**src/rtl/ex_div.sv**
```systemverilog
// rtl/ex_div.sv - iterative radix-2 restoring divider for RV32M DIV/DIVU/REM/REMU
// Holds the pipeline via stallreq_o until the result pulses out on ready_o.
module ex_div #(
   parameter int XLEN  = 32,
   parameter int CNT_W = 6
) (
   input  logic             clk,
   input  logic             rst_n,
   input  logic             start_i,
   input  logic [1:0]       op_i,
   input  logic [XLEN-1:0]  dividend_i,
   input  logic [XLEN-1:0]  divisor_i,
   input  logic             flush_i,
   output logic [XLEN-1:0]  result_o,
   output logic             ready_o,
   output logic             busy_o,
   output logic             stallreq_o
);

   localparam logic [1:0] S_IDLE = 2'd0;
   localparam logic [1:0] S_CALC = 2'd1;
   localparam logic [1:0] S_DONE = 2'd2;

   logic [1:0]       state;
   logic [CNT_W-1:0] cnt;
   logic [XLEN-1:0]  quo_r;
   logic [XLEN-1:0]  rem_r;
   logic [XLEN-1:0]  dsr_r;
   logic             is_rem_r;
   logic             neg_q_r;
   logic             neg_r_r;

   logic             signed_op;
   logic             a_neg;
   logic             b_neg;
   logic [XLEN-1:0]  a_abs;
   logic [XLEN-1:0]  b_abs;
   logic             div_zero;
   logic             ovf;

   logic [XLEN:0]    trial;
   logic [XLEN:0]    diff;
   logic             ge;
   logic [XLEN-1:0]  quo_nxt;
   logic [XLEN-1:0]  rem_nxt;
   logic [XLEN-1:0]  quo_fix;
   logic [XLEN-1:0]  rem_fix;

   assign signed_op = ~op_i[0];
   assign a_neg     = signed_op & dividend_i[XLEN-1];
   assign b_neg     = signed_op & divisor_i[XLEN-1];
   assign a_abs     = a_neg ? -dividend_i : dividend_i;
   assign b_abs     = b_neg ? -divisor_i : divisor_i;
   assign div_zero  = (divisor_i == '0);
   assign ovf       = signed_op && (dividend_i == {1'b1, {(XLEN-1){1'b0}}}) && (divisor_i == '1);

   // One restoring step: the partial remainder stays below the divisor, so XLEN+1 bits suffice.
   assign trial   = {rem_r, quo_r[XLEN-1]};
   assign diff    = trial - {1'b0, dsr_r};
   assign ge      = ~diff[XLEN];
   assign rem_nxt = ge ? diff[XLEN-1:0] : trial[XLEN-1:0];
   assign quo_nxt = {quo_r[XLEN-2:0], ge};
   assign quo_fix = neg_q_r ? -quo_nxt : quo_nxt;
   assign rem_fix = neg_r_r ? -rem_nxt : rem_nxt;

   assign ready_o    = (state == S_DONE);
   assign busy_o     = (state != S_IDLE);
   assign stallreq_o = rst_n & start_i & ~ready_o & ~flush_i;

   always_ff @(posedge clk or negedge rst_n) begin
      if (!rst_n) begin
         state    <= S_IDLE;
         cnt      <= '0;
         quo_r    <= '0;
         rem_r    <= '0;
         dsr_r    <= '0;
         is_rem_r <= 1'b0;
         neg_q_r  <= 1'b0;
         neg_r_r  <= 1'b0;
         result_o <= '0;
      end else if (flush_i) begin
         state <= S_IDLE;
         cnt   <= '0;
      end else begin
         case (state)
            S_IDLE: begin
               if (start_i) begin
                  is_rem_r <= op_i[1];
                  if (div_zero) begin
                     result_o <= op_i[1] ? dividend_i : '1;
                     state    <= S_DONE;
                  end else if (ovf) begin
                     result_o <= op_i[1] ? '0 : dividend_i;
                     state    <= S_DONE;
                  end else begin
                     quo_r   <= a_abs;
                     rem_r   <= '0;
                     dsr_r   <= b_abs;
                     neg_q_r <= a_neg ^ b_neg;
                     neg_r_r <= a_neg;
                     cnt     <= CNT_W'(XLEN);
                     state   <= S_CALC;
                  end
               end
            end
            S_CALC: begin
               quo_r <= quo_nxt;
               rem_r <= rem_nxt;
               cnt   <= cnt - 1'b1;
               if (cnt == CNT_W'(1)) begin
                  result_o <= is_rem_r ? rem_fix : quo_fix;
                  state    <= S_DONE;
               end
            end
            S_DONE:  state <= S_IDLE;
            default: state <= S_IDLE;
         endcase
      end
   end

endmodule

```
**config.mk**
```make
export PLATFORM = ihp-sg13g2
export DESIGN_NAME = ex_div
export DESIGN_NICKNAME = d
export VERILOG_FILES = /design/src/rtl/ex_div.sv
export SDC_FILE = /design/constraint.sdc
export NUM_CORES = 1
export LEC_CHECK = 0
export BUFFER_PORTS_ARGS = -buffer_cell sg13g2_buf_2
export CAP_MARGIN = 0
export CORE_MARGIN = 25
export CORE_UTILIZATION = 50
export CTS_BUF_LIST = sg13g2_buf_8
export DETAILED_ROUTE_END_ITERATION = 8
export PLACE_DENSITY = 0.68
export SYNTH_ARGS = -nofsm -noshare
export SYNTH_HDL_FRONTEND = slang
export SYNTH_SLANG_ARGS = --single-unit
export TNS_END_PERCENT = 100
```
**constraint.sdc**
```tcl
create_clock -name clk -period 3.8 [get_ports clk]
set_clock_uncertainty 0.1 [all_clocks]
set_input_delay 0.19 -clock clk [delete_from_list [all_inputs] [get_ports clk]]
set_output_delay 0.19 -clock clk [all_outputs]
set_load 0.02 [all_outputs]
```
### Word-level counts from Yosys, hierarchy flattened

Index checks and enable logic that the tools add are counted.
W data, S select, Z words.

| storage, ports and cells | value |
|---|---|
| output and inout bits | 35 |
| register bits after elaboration | 139 |

| operators by class | value |
|---|---|
| eq/ne operators | 14 |
| bitwise operators | 12 |
| $add $sub $neg | 6 |
| mux-type cells | 32 |
| reduce and logical (&&, ||, !) cells | 13 |

Operator list:

| operator | number |
|---|---|
| $mux W32 | 18 |
| $pmux W32 S2 | 3 |
| $neg A32 Y32 | 4 |
| $eq A32 B32 Y1 const B | 2 |
| $sub A33 B32 Y33 | 1 |
| $logic_not A32 Y1 | 1 |
| $mux W6 | 4 |
| $ne A3 B3 Y1 const B | 5 |
| $reduce_and A5 Y1 | 3 |
| $pmux W6 S2 | 1 |
| $mux W2 | 5 |
| $ne A2 B2 Y1 const B | 4 |
| $eq A6 B1 Y1 const B | 1 |
| $not A1 Y1 | 6 |
| $sub A6 B1 Y6 const B | 1 |
| $and A1 B1 Y1 | 5 |
| $pmux W2 S2 | 1 |
| $reduce_and A4 Y1 | 1 |
| $reduce_bool A2 Y1 | 2 |
| $reduce_and A3 Y1 | 1 |
| $reduce_bool A3 Y1 | 1 |
| $eq A2 B1 Y1 const B | 1 |
| $eq A2 B2 Y1 const B | 1 |
| $logic_and A1 B1 Y1 | 2 |
| other kinds (3) | 3 |

### Logic depth before layout (Yosys ltp)

Gate-level depths: netlist (run 1).

| logic depth | value |
|---|---|
| depth after elaboration | 8 |
| depth in mapped cells | 25 |
| gate-level depth less buffers | 15 |

### Worst setup path after synthesis (run 1)

OpenSTA, ideal clock, no wires.

| path | value |
|---|---|
| kind | register to register |
| start | register dsr_r[24] |
| end | register result_o[31] |
| stages on the path, launching flop included | 25 |
| setup slack | 882 ps |
| data required time | 3,562 ps |
| clock period less this slack | 2,918 ps |
| setup time | 138 ps |
| arrival | 2,680 ps |
| path through | dfrbpq_1 buf_8 nand2b_2 a221oi_1 o21ai_1 buf_4 nand4_1 buf_4 or3_1 buf_4 nor4_2 or3_1 buf_8 a22oi_1 buf_4 nor4_2 and4_1 buf_8 and2_2 buf_8 and2_2 buf_8 and3_2 a21oi_2 a221oi_1 |

| on the way | value |
|---|---|
| word-level cells in the longest chain between the ends | 7 |
| elaborated cells on any way between the ends | 10 |
| those cells by class | 3 x add/sub; 6 x mux; 1 x bitwise |

RTL lines:

| item | line | source |
|---|---|---|
| from (decl) | 28 | `logic [XLEN-1:0] dsr_r;` |
| from (signal assigned) | 98 | `dsr_r <= b_abs;` |
| $sub A33 B32 Y33 (*) | 59 | `assign diff = trial - {1'b0, dsr_r};` |
| $mux W32 or $not A1 Y1 (tied branches) | 61, 60 |  |
| $neg A32 Y32, on equally long branches | 64, 63 |  |
| $mux W32, on equally long branches | 64, 63 |  |
| $mux W32 (*) | 111 | `result_o <= is_rem_r ? rem_fix : quo_fix;` |
| $mux W32 (*) | 110 | `if (cnt == CNT_W'(1)) begin` |
| $pmux W32 S2 (*) | 85 | `case (state)` |
| to (signal assigned) | 90 | `result_o <= op_i[1] ? dividend_i : '1;` |
| to (signal assigned) | 93 | `result_o <= op_i[1] ? '0 : dividend_i;` |
| to (signal assigned) | 111 |  |
| to (decl) | 14 | `output logic [XLEN-1:0] result_o,` |

Mark *: on every way between the ends. The rest lies on a longest branch, timed or not. The select of a mux whose other input is x is not followed.
A chain may end at the register's enable or synchronous reset.

### Final worst setup path (run 1)

| path | value |
|---|---|
| start | register dsr_r[12] |
| end | register result_o[26] |

The elaborated chain is that of the path after synthesis.

==> flow_summary.yaml, run 1 <==
clock_tree:
  cts_buffer_depth: 3
  cts_made_buffers: 49
  h-tree-depth: 5
  cts.clk_slew.worst_paths_ps: 30
  cts_sinks: 139
  clock_latency_ps: 310
  cts_tree: "built"
  cts_resized: 0
  cts_root_buf: "buf_8"
floorplan:
  tapCellCount: 0
  rows: 58
  die-area_mm2: 0.07517
  die_w_um: 274.2
  core_mm2: 0.04904
  initial_core_util_pct: 51.24
  io_pins: 105
  die_h_um: 274.2
drt:
  via_per_inst: 6.722
  drc: 0
  wl_per_cell_um: 28.85
  drt_pass1_iterations: 5
  wirelength_um: 56970
  drtIter0Drc: 894
  ant_nets: 0
  via_count: 13280
run_status:
  status: "finished with violations"
  failed_checks: "max-fanout violations"
min_path:
  min_path_type: "primary input to flop"
placement:
  dp_slack_ps: 270.5
  gp_congestion: 0.5036
  dp_hpwl_um: 46230
  numPortBuffers: 104
synthesis:
  synth_top_area_share_pct: 27.10
  synth_cell_types: 44
  synth_mux_area_share_pct: 1.661
  synth_nets: 1976
  synthTopCellsByArea: "dfrbpq_1, xnor2_1, o21ai_1, a21oi_1, nor2_1"
  synth_xor_area_share_pct: 10.34
  syn_area_per_cell_um2: 13.18
  yosysMostFrequentCell: "nor2_1"
  synth_compound_area_share_pct: 18.22
  ys_seq_area_share_pct: 27.10
  yosysWarnings: 1
  synthSimpleGateAreaFrac_pct: 27.91
  synth_comb_area_leader: "simple AND/OR/NAND/NOR gates"
  synth_commonest_cells: "nor2_1, o21ai_1, a21oi_1, nand2_1, dfrbpq_1"
  ys.flop_type: "dfrbpq_1"
  yosysTopAreaCell: "dfrbpq_1"
  syn_area_mm2: 0.02513
  synth_seq_cells: 139
  syn_inst: 1906
critical_path:
  end_kind: "flop"
  start_kind: "flop"
  crit_buf_inv: 1
  cp.arrival_ps: 3610
  cp_slowest_cell: "nand4_1"
  crit_required_ps: 3870
  crit_top_cell: "o21ai_1"
  cp_top_family: "simple AND/OR/NAND/NOR gates"
  crit_path_max_fanout: 8
  cp_cell_sequence: "xor2_1 > nor4_2 > nand4_1 > nor3_2 > or3_1 > nor4_1 > nor4_1 > a22oi_1 > nor4_2 > and4_1 > and2_2 > buf_1 > o21ai_1 > o21ai_1 > xnor2_1 > o21ai_1"
  path_class: "flop to flop"
  critPathMaxStageDelay_ps: 350
final_layout:
  final_util_pct: 51.37
  fin_nets: 2036
  n_fill_cell: 3029
  drive_gt1_share_pct: 10.78
  area.growth.synth_to_final_pct: 0.2598
  num_antenna_cells: 0
timing:
  min_period_ps: 3539
  relSlewSlack_pct: 78.10
  fin_ws_ps: 260.7
  holdWs_ps: 28.21
  rsz0062_at_grt: "false"
  worstMarginPinSlew_ps: 549.1
  setup_viol: 0
  tns_ps: 0
  drv_fanout: 1
  clock.fmax_ghz: 0.2825
  final-hold-violation-count: 0
  post-route-period-util_pct: 93.14
  report.final.slew_viol_count: 0
power_and_ir_drop:
  leakagePower_nw: 1589
  peakVddDrop_mv: 13.90
  p_per_area_mw_per_mm2: 274.7
grt:
  grt_pass1_vias: 12930
  gr-total-overflow: 0
  grt_max_degree: 17
  track_usage_pct: 9.664
  grt_first_pass_wirelength_um: 86950
  antenna_found_initial: 0
job:
  cap_violations: 0
[state kept, by name, summed over array words and instances, names as in the netlist]
register / count
quo_r: 32
cnt: 6
neg_r_r: 1
rem_r: 32
neg_q_r: 1
is_rem_r: 1
state: 2
result_o: 32
dsr_r: 32
[area by class of cell]
cell class                 count  area, µm²  share of cell area, %
multi-input combinational   1440      14610                  57.99
sequential                   139       6809                  27.03
timing repair buffer         267       2166                  8.600
clock buffer                  49       1156                  4.588
inverter                      69      391.9                  1.556
clock inverter                11      59.88                 0.2377
[metal layers]
layer	part of all wire, %	wire [µm]	track usage (%)	up-vias
Metal1	-	-	-	6598
Metal2	50	28620	24.08	6208
Metal3	44	24870	15.17	463
Metal4	6.0	3403	0.3377	7
Metal5	0.14	78	0	-
[worst paths after layout]
kind | from | endpoint | slack, ps | depth (start not counted)
min in group asynchronous | rst_n | quo_r[3]$_DFFE_PN0P_ | 370 | 2
worst min register to register | result_o[7]$_DFFE_PN0P_ | result_o[7]$_DFFE_PN0P_ | 190 | 2
worst min-delay path | divisor_i[26] | dsr_r[26]$_DFFE_PN0P_ | 30 | 3
max in group asynchronous | rst_n | result_o[26]$_DFFE_PN0P_ | 2200 | 6
worst max-delay path | dsr_r[12]$_DFFE_PN0P_ | result_o[26]$_DFFE_PN0P_ | 260 | 16
worst max register to register | dsr_r[12]$_DFFE_PN0P_ | result_o[26]$_DFFE_PN0P_ | 260 | 16
[power breakdown]
part | internal [mW] | switching [mW]
clock network | 0.952 | 0.530
registers | 2.46 | 0.279
logic | 1.04 | 1.65
[through the flow]
stage	cells	power (mW)	cell area [µm²]
global placement	1910	5.348	23900
floorplan	1906	5.031	25130
global route	1975	7.292	25190
CTS	1973	6.891	25170
finish	1975	6.920	25190
detailed placement	1910	5.407	23900
[kinds of logic after synthesis]
logic type      count (synthesis)
compound gates                459
xor+xnor                      179
buf+inv                       327
flops                         139
mux                            23
simple gates                  779
[cells in the final DEF, fill, tap and decap left out, drive strengths merged]
cell / synthesis / layout
nor2b: 51 / 51
or4: 9 / 9
nand3: 37 / 37
nand3b: 8 / 8
xor2: 57 / 57
dlygate4sd3: 0 / 4
mux2: 23 / 23
nor4: 36 / 36
nand2b: 52 / 52
and2: 31 / 31
nand4: 39 / 39
a21o: 42 / 42
and4: 10 / 10
xnor2: 122 / 122
nor3: 71 / 71
nor2: 200 / 200
a22oi: 18 / 18
buf: 258 / 312
or2: 36 / 36
o21ai: 191 / 191
inv: 69 / 80
a21oi: 173 / 173
or3: 16 / 16
nand2: 170 / 170
and3: 13 / 13
dfrbpq: 139 / 139
a221oi: 35 / 35
[worst min-delay path, delay by kind of cell]
family          cells  cell delay, ps
compound gates      1              50
xor+xnor            1              90
buf+inv             1              70
[what timing repair did]
action,4_1_cts,5_1_grt
setup buffers,0,1
hold buffers,3,1
hold endpoints to repair,4,1
setup endpoints to repair,0,1
Power figures use the tool's default switching activity.
==> run 2: changes to the inputs <==
clock period = 3.37 ns   (was 3.8 ns; I/O delays follow)
==> run 2 against run 1 <==
Effect of this change:
- the run still ends with max-fanout violations unresolved
- die area unchanged
- sequential power rose by 12%
- flip-flop and latch count unchanged
- via count grew 0.89%
- non-clock buffer count grew 59
- hold slack lost 2.1 ps
- clock power rose by 12%
- cell count grew 3.0%
- global-route usage grew 0.29 points
- combinational power is 19% higher
- setup slack worse by 76 ps
==> flow_summary.yaml, run 2 (same netlist as run 1, synthesis figures left out) <==
floorplan:
  core_mm2: 0.04904
  io_pins: 105
  die_w_um: 274.2
  die-area_mm2: 0.07517
  die_h_um: 274.2
  initial_core_util_pct: 51.24
  rows: 58
  tapCellCount: 0
placement:
  gp_congestion: 0.5264
  dp_hpwl_um: 47510
  dp_slack_ps: 103.5
  placed_area_mm2: 0.02429
  numPortBuffers: 104
grt:
  grt_max_degree: 17
  grt_pass1_vias: 13170
  gr-total-overflow: 0
  track_usage_pct: 9.954
  antenna_found_initial: 0
  grt_first_pass_wirelength_um: 89240
final_layout:
  final_util_pct: 52.54
  final_cell_mix: "nor2_1, o21ai_1, buf_1"
  num_antenna_cells: 0
  mostFrequentLayoutCell: "nor2_1"
  area.growth.synth_to_final_pct: 2.542
  stdcell_area_mm2: 0.02576
  drive_gt1_share_pct: 11.55
  fin_nets: 2095
timing:
  post-route-period-util_pct: 94.52
  fin_ws_ps: 184.5
  worstMarginPinSlew_ps: 513.4
  drv_fanout: 1
  final-hold-violation-count: 0
  min_period_ps: 3185
  relSlewSlack_pct: 79.52
  tns_ps: 0
  report.final.slew_viol_count: 0
  clock.fmax_ghz: 0.3139
  setup_viol: 0
drt:
  drt_pass1_iterations: 6
  drc: 0
  wl_per_cell_um: 28.77
  drtIter0Drc: 1011
  via_count: 13390
  wirelength_um: 58520
  via_per_inst: 6.585
  ant_nets: 0
power_and_ir_drop:
  leakagePower_nw: 1561
  p_per_area_mw_per_mm2: 308.2
  peakVddDrop_mv: 11.27
run_status:
  status: "finished with violations"
  failed_checks: "max-fanout violations"
clock_tree:
  cts.clk_slew.worst_paths_ps: 30
  h-tree-depth: 5
  cts_tree: "built"
  cts_sinks: 139
  cts_root_buf: "buf_8"
  cts_made_buffers: 49
  cts_buffer_depth: 3
  clock_latency_ps: 310
critical_path:
  rr_startpoint: "dsr_r[24]$_DFFE_PN0P_"
  cp_slowest_cell: "dfrbpq_1"
  crit_required_ps: 3430
  crit_buf_inv: 4
  cp.arrival_ps: 3250
  crit_cells: 19
  crit_path_max_fanout: 8
  critPathLaunch: "dsr_r[24]$_DFFE_PN0P_"
  end_kind: "flop"
  worstRegToRegCells: 19
  start_kind: "flop"
  critPathMaxStageDelay_ps: 240
  cp_cell_sequence: "nand2b_2 > a221oi_1 > o21ai_1 > nand4_1 > or3_1 > nor4_2 > nor3_2 > buf_2 > buf_2 > buf_1 > a21o_1 > a22oi_1 > and4_1 > and2_2 > buf_8 > and2_2 > and3_2 > a21oi_2 > a221oi_1"
  ff2ff_setup_slack_ps: 180
  path_class: "flop to flop"
  cp_top_family: "simple AND/OR/NAND/NOR gates"
min_path:
  hold_depth: 3
  min_path_type: "primary input to flop"
  min-delay-start: "divisor_i[7]"
job:
  cap_violations: 0
-- run 2: changes by cell type in the layout (fill, tap and decap cells not counted) --
cell           delta
or3_2             +1
dlygate4sd3_1     +5
buf_8             +3
or3_1             -1
buf_2            +15
buf_4             +3
buf_1            +33
-- run 2: worst paths after layout --
kind	endpoint
setup / recovery	result_o[31]$_DFFE_PN0P_
hold / removal	dsr_r[7]$_DFFE_PN0P_
setup reg to reg	result_o[31]$_DFFE_PN0P_
hold reg to reg	result_o[7]$_DFFE_PN0P_
max in group asynchronous	rem_r[25]$_DFFE_PN0P_
min in group asynchronous	result_o[10]$_DFFE_PN0P_
-- run 2: layout make-up --
type | instances | area (µm²)
fill | 2988 | 23280
multi-input combinational | 1440 | 14610
sequential | 139 | 6809
timing repair buffer | 326 | 2738
clock buffer | 49 | 1156
inverter | 69 | 391.9
clock inverter | 11 | 59.88
-- run 2: layer usage --
layer / up-vias / global-route usage, % / wire, µm
Metal5: - / 0 / 116
Metal4: 6 / 0.5966 / 3688
Metal1: 6732 / - / -
Metal2: 6153 / 24.38 / 29290
Metal3: 503 / 15.76 / 25430
-- run 2: timing repair --
item | in CTS | in global routing
gates resized for setup | 0 | 2
hold endpoints to repair | 10 | 1
hold buffers | 8 | 1
setup endpoints to repair | 0 | 64
setup buffers | 0 | 11
-- run 2: stage by stage --
step	std cells	total power [mW]	hold WS [ps]
3_3_place_gp	1954	6.151	178.6
3_5_place_dp	1954	6.218	178.7
6_report	2034	7.939	26.07
2_1_floorplan	1906	5.672	165.5
4_1_cts	2022	7.882	1.084
5_1_grt	2034	8.378	3.100
-- run 2: where the power goes --
part / internal (mW) / switching (mW)
registers: 2.78 / 0.292
logic: 1.29 / 1.92
clock network: 1.07 / 0.585
total: 5.14 / 2.80
-- run 2: tightest hold or removal path, delay by kind of cell --
kind	cells	cell delay [ps]
AOI/OAI and AO/OA	1	60
xor gates and xnor gates	1	100
buffers and inverters	1	70
==> run 3: changes to the inputs <==
clock period = 3.9 ns   (was 3.37 ns; I/O delays follow)
==> run 3 against run 2 <==
Effect of this change:
- the flow still finishes with violations (max-fanout violations)
- via count down 0.97%
- first-iteration DRC count fell by 2.9%
- non-clock buffer count fell by 60
- cell area is 2.3% lower
- cell count is 2.9% lower
- flip-flop and latch count is the same
- critical path type unchanged
==> flow_summary.yaml, run 3 (same netlist as run 1, synthesis figures left out) <==
run_status:
  failed_checks: "max-fanout violations"
  status: "finished with violations"
drt:
  highest_layer: "Metal5"
  wl_metal3_um: 25120
  metal2_length_um: 28990
  wl_per_cell_um: 28.69
  via_count: 13260
  drc: 0
  drt_pass1_iterations: 5
  via_per_inst: 6.719
  drtIter0Drc: 982
  route.metal4.wl_um: 2409
  ant_nets: 0
  wirelength_um: 56630
critical_path:
  end_kind: "flop"
  path_class: "flop to flop"
  cp.arrival_ps: 3550
  critPathMaxStageDelay_ps: 320
  crit_path_max_fanout: 8
  crit_required_ps: 3970
  worstRegToRegCells: 18
  crit_cells: 18
  cp_slowest_cell: "nor3_2"
  start_kind: "flop"
  cp_cell_sequence: "nor2b_2 > a221oi_1 > a21o_1 > a221oi_1 > nand2b_1 > a21oi_2 > nor3_2 > buf_1 > buf_1 > nor2_1 > xor2_1 > nor3_1 > and2_2 > buf_1 > o21ai_1 > o21ai_1 > xnor2_1 > o21ai_1"
  cp_top_family: "simple AND/OR/NAND/NOR gates"
  crit_buf_inv: 3
floorplan:
  rows: 58
  tapCellCount: 0
  io_pins: 105
  die-area_mm2: 0.07517
  core_mm2: 0.04904
  initial_core_util_pct: 51.24
  die_h_um: 274.2
  die_w_um: 274.2
final_layout:
  fin_nets: 2035
  n_fill_cell: 2983
  mostFrequentLayoutCell: "nor2_1"
  drive_gt1_share_pct: 10.89
  final_cell_mix: "nor2_1, o21ai_1, nand2_1, a21oi_1, buf_1"
  num_antenna_cells: 0
  area.growth.synth_to_final_pct: 0.1373
timing:
  drv_fanout: 1
  holdWs_ps: 37.29
  rsz0062_at_grt: "false"
  min_period_ps: 3483
  relSlewSlack_pct: 75.16
  tns_ps: 0
  final-hold-violation-count: 0
  post-route-period-util_pct: 89.30
  report.final.slew_viol_count: 0
  worstMarginPinSlew_ps: 622.9
  clock.fmax_ghz: 0.2871
  setup_viol: 0
grt:
  grt_pass1_vias: 12890
  antenna_found_initial: 0
  gr-total-overflow: 0
  grt_first_pass_wirelength_um: 86950
  grt_max_degree: 17
  track_usage_pct: 9.659
clock_tree:
  cts.clk_slew.worst_paths_ps: 30
  cts_tree: "built"
  cts_buffer_depth: 3
  cts_sinks: 139
  cts_root_buf: "buf_8"
  cts_setup_buffers: 0
  clock_latency_ps: 310
  cts_made_buffers: 49
  cts_resized: 0
  h-tree-depth: 5
placement:
  dp_hpwl_um: 45890
  numPortBuffers: 104
  gp_congestion: 0.5036
power_and_ir_drop:
  p_per_area_mw_per_mm2: 267.4
  p_switching_mw: 2.378
  power_frac_comb_pct: 39.0
  seq_power_share_pct: 39.6
  peakVddDrop_mv: 7.408
  clock_power_share_pct: 21.3
  switching_share_pct: 35.34
  leakagePower_nw: 1595
  p_int_mw: 4.349
min_path:
  hold_depth: 3
  min_path_type: "primary input to flop"
job:
  cap_violations: 0
-- run 3: changes by cell type in the layout (fill, tap and decap cells not counted) --
cell           delta
or3_1             +1
buf_8             -3
buf_1            -33
or3_2             -1
dlygate4sd3_1     -8
buf_4             -3
buf_2            -13
-- run 3: tightest hold or removal path, stage by stage --
cell and delay (ps):
buf_2 80, xnor2_1 80, o21ai_1 50
-- run 3: path summary, 6_finish.rpt --
kind | endpoint | startpoint | slack [ps]
min in group asynchronous | cnt[1]$_DFFE_PN0P_ | rst_n | 50
max in group asynchronous | quo_r[29]$_DFFE_PN0P_ | rst_n | 2530
hold reg to reg | result_o[6]$_DFFE_PN0P_ | result_o[6]$_DFFE_PN0P_ | 190
setup reg to reg | result_o[26]$_DFFE_PN0P_ | dsr_r[0]$_DFFE_PN0P_ | 420
hold / removal | dsr_r[16]$_DFFE_PN0P_ | divisor_i[16] | 40
setup / recovery | result_o[26]$_DFFE_PN0P_ | dsr_r[0]$_DFFE_PN0P_ | 420
-- run 3: what timing repair did --
action | CTS | global route
endpoints found under the setup margin | 0 | 0
endpoints found under the hold margin | 1 | 0
hold buffers | 1 | 0
-- run 3: power groups by stage --
stage               Sequential, mW  Clock (mW)  Combinational [mW]
floorplan                     2.56           0                2.34
global placement              2.67           0                2.54
detailed placement            2.68           0                2.58
CTS                           2.67        1.43                2.60
global route                  2.70        1.51                2.89
finish                        2.67        1.44                2.62
-- run 3: layout make-up --
class	instances	area [µm²]	area share [%]
inverters	69	391.9	1.558
multi-input cells	1440	14610	58.06
flip-flops and latches	139	6809	27.06
clock buffers	49	1156	4.594
clock inverters	11	59.88	0.2380
repair buffers	266	2136	8.488
-- run 3: routing by layer --
metal	vias up	global-route usage [%]
Metal5	-	0
Metal4	14	0.1407
Metal3	415	15.42
Metal2	6211	23.93
Metal1	6624	-
-- run 3: per-stage QoR --
| step | util, % | setup WS, ps | area [µm²] | cells | power [mW] |
|---|---|---|---|---|---|
| after CTS | 51.31 | 474.8 | 25160 | 1974 | 6.696 |
| after floorplan | - | 982.1 | 25130 | 1906 | 4.902 |
| final | 51.31 | 417.1 | 25160 | 1974 | 6.728 |
| after detailed placement | 48.79 | 244.4 | 23930 | 1913 | 5.261 |
| after global placement | 48.79 | 330.7 | 23930 | 1913 | 5.216 |
| after global routing | 51.31 | 156.5 | 25160 | 1974 | 7.102 |
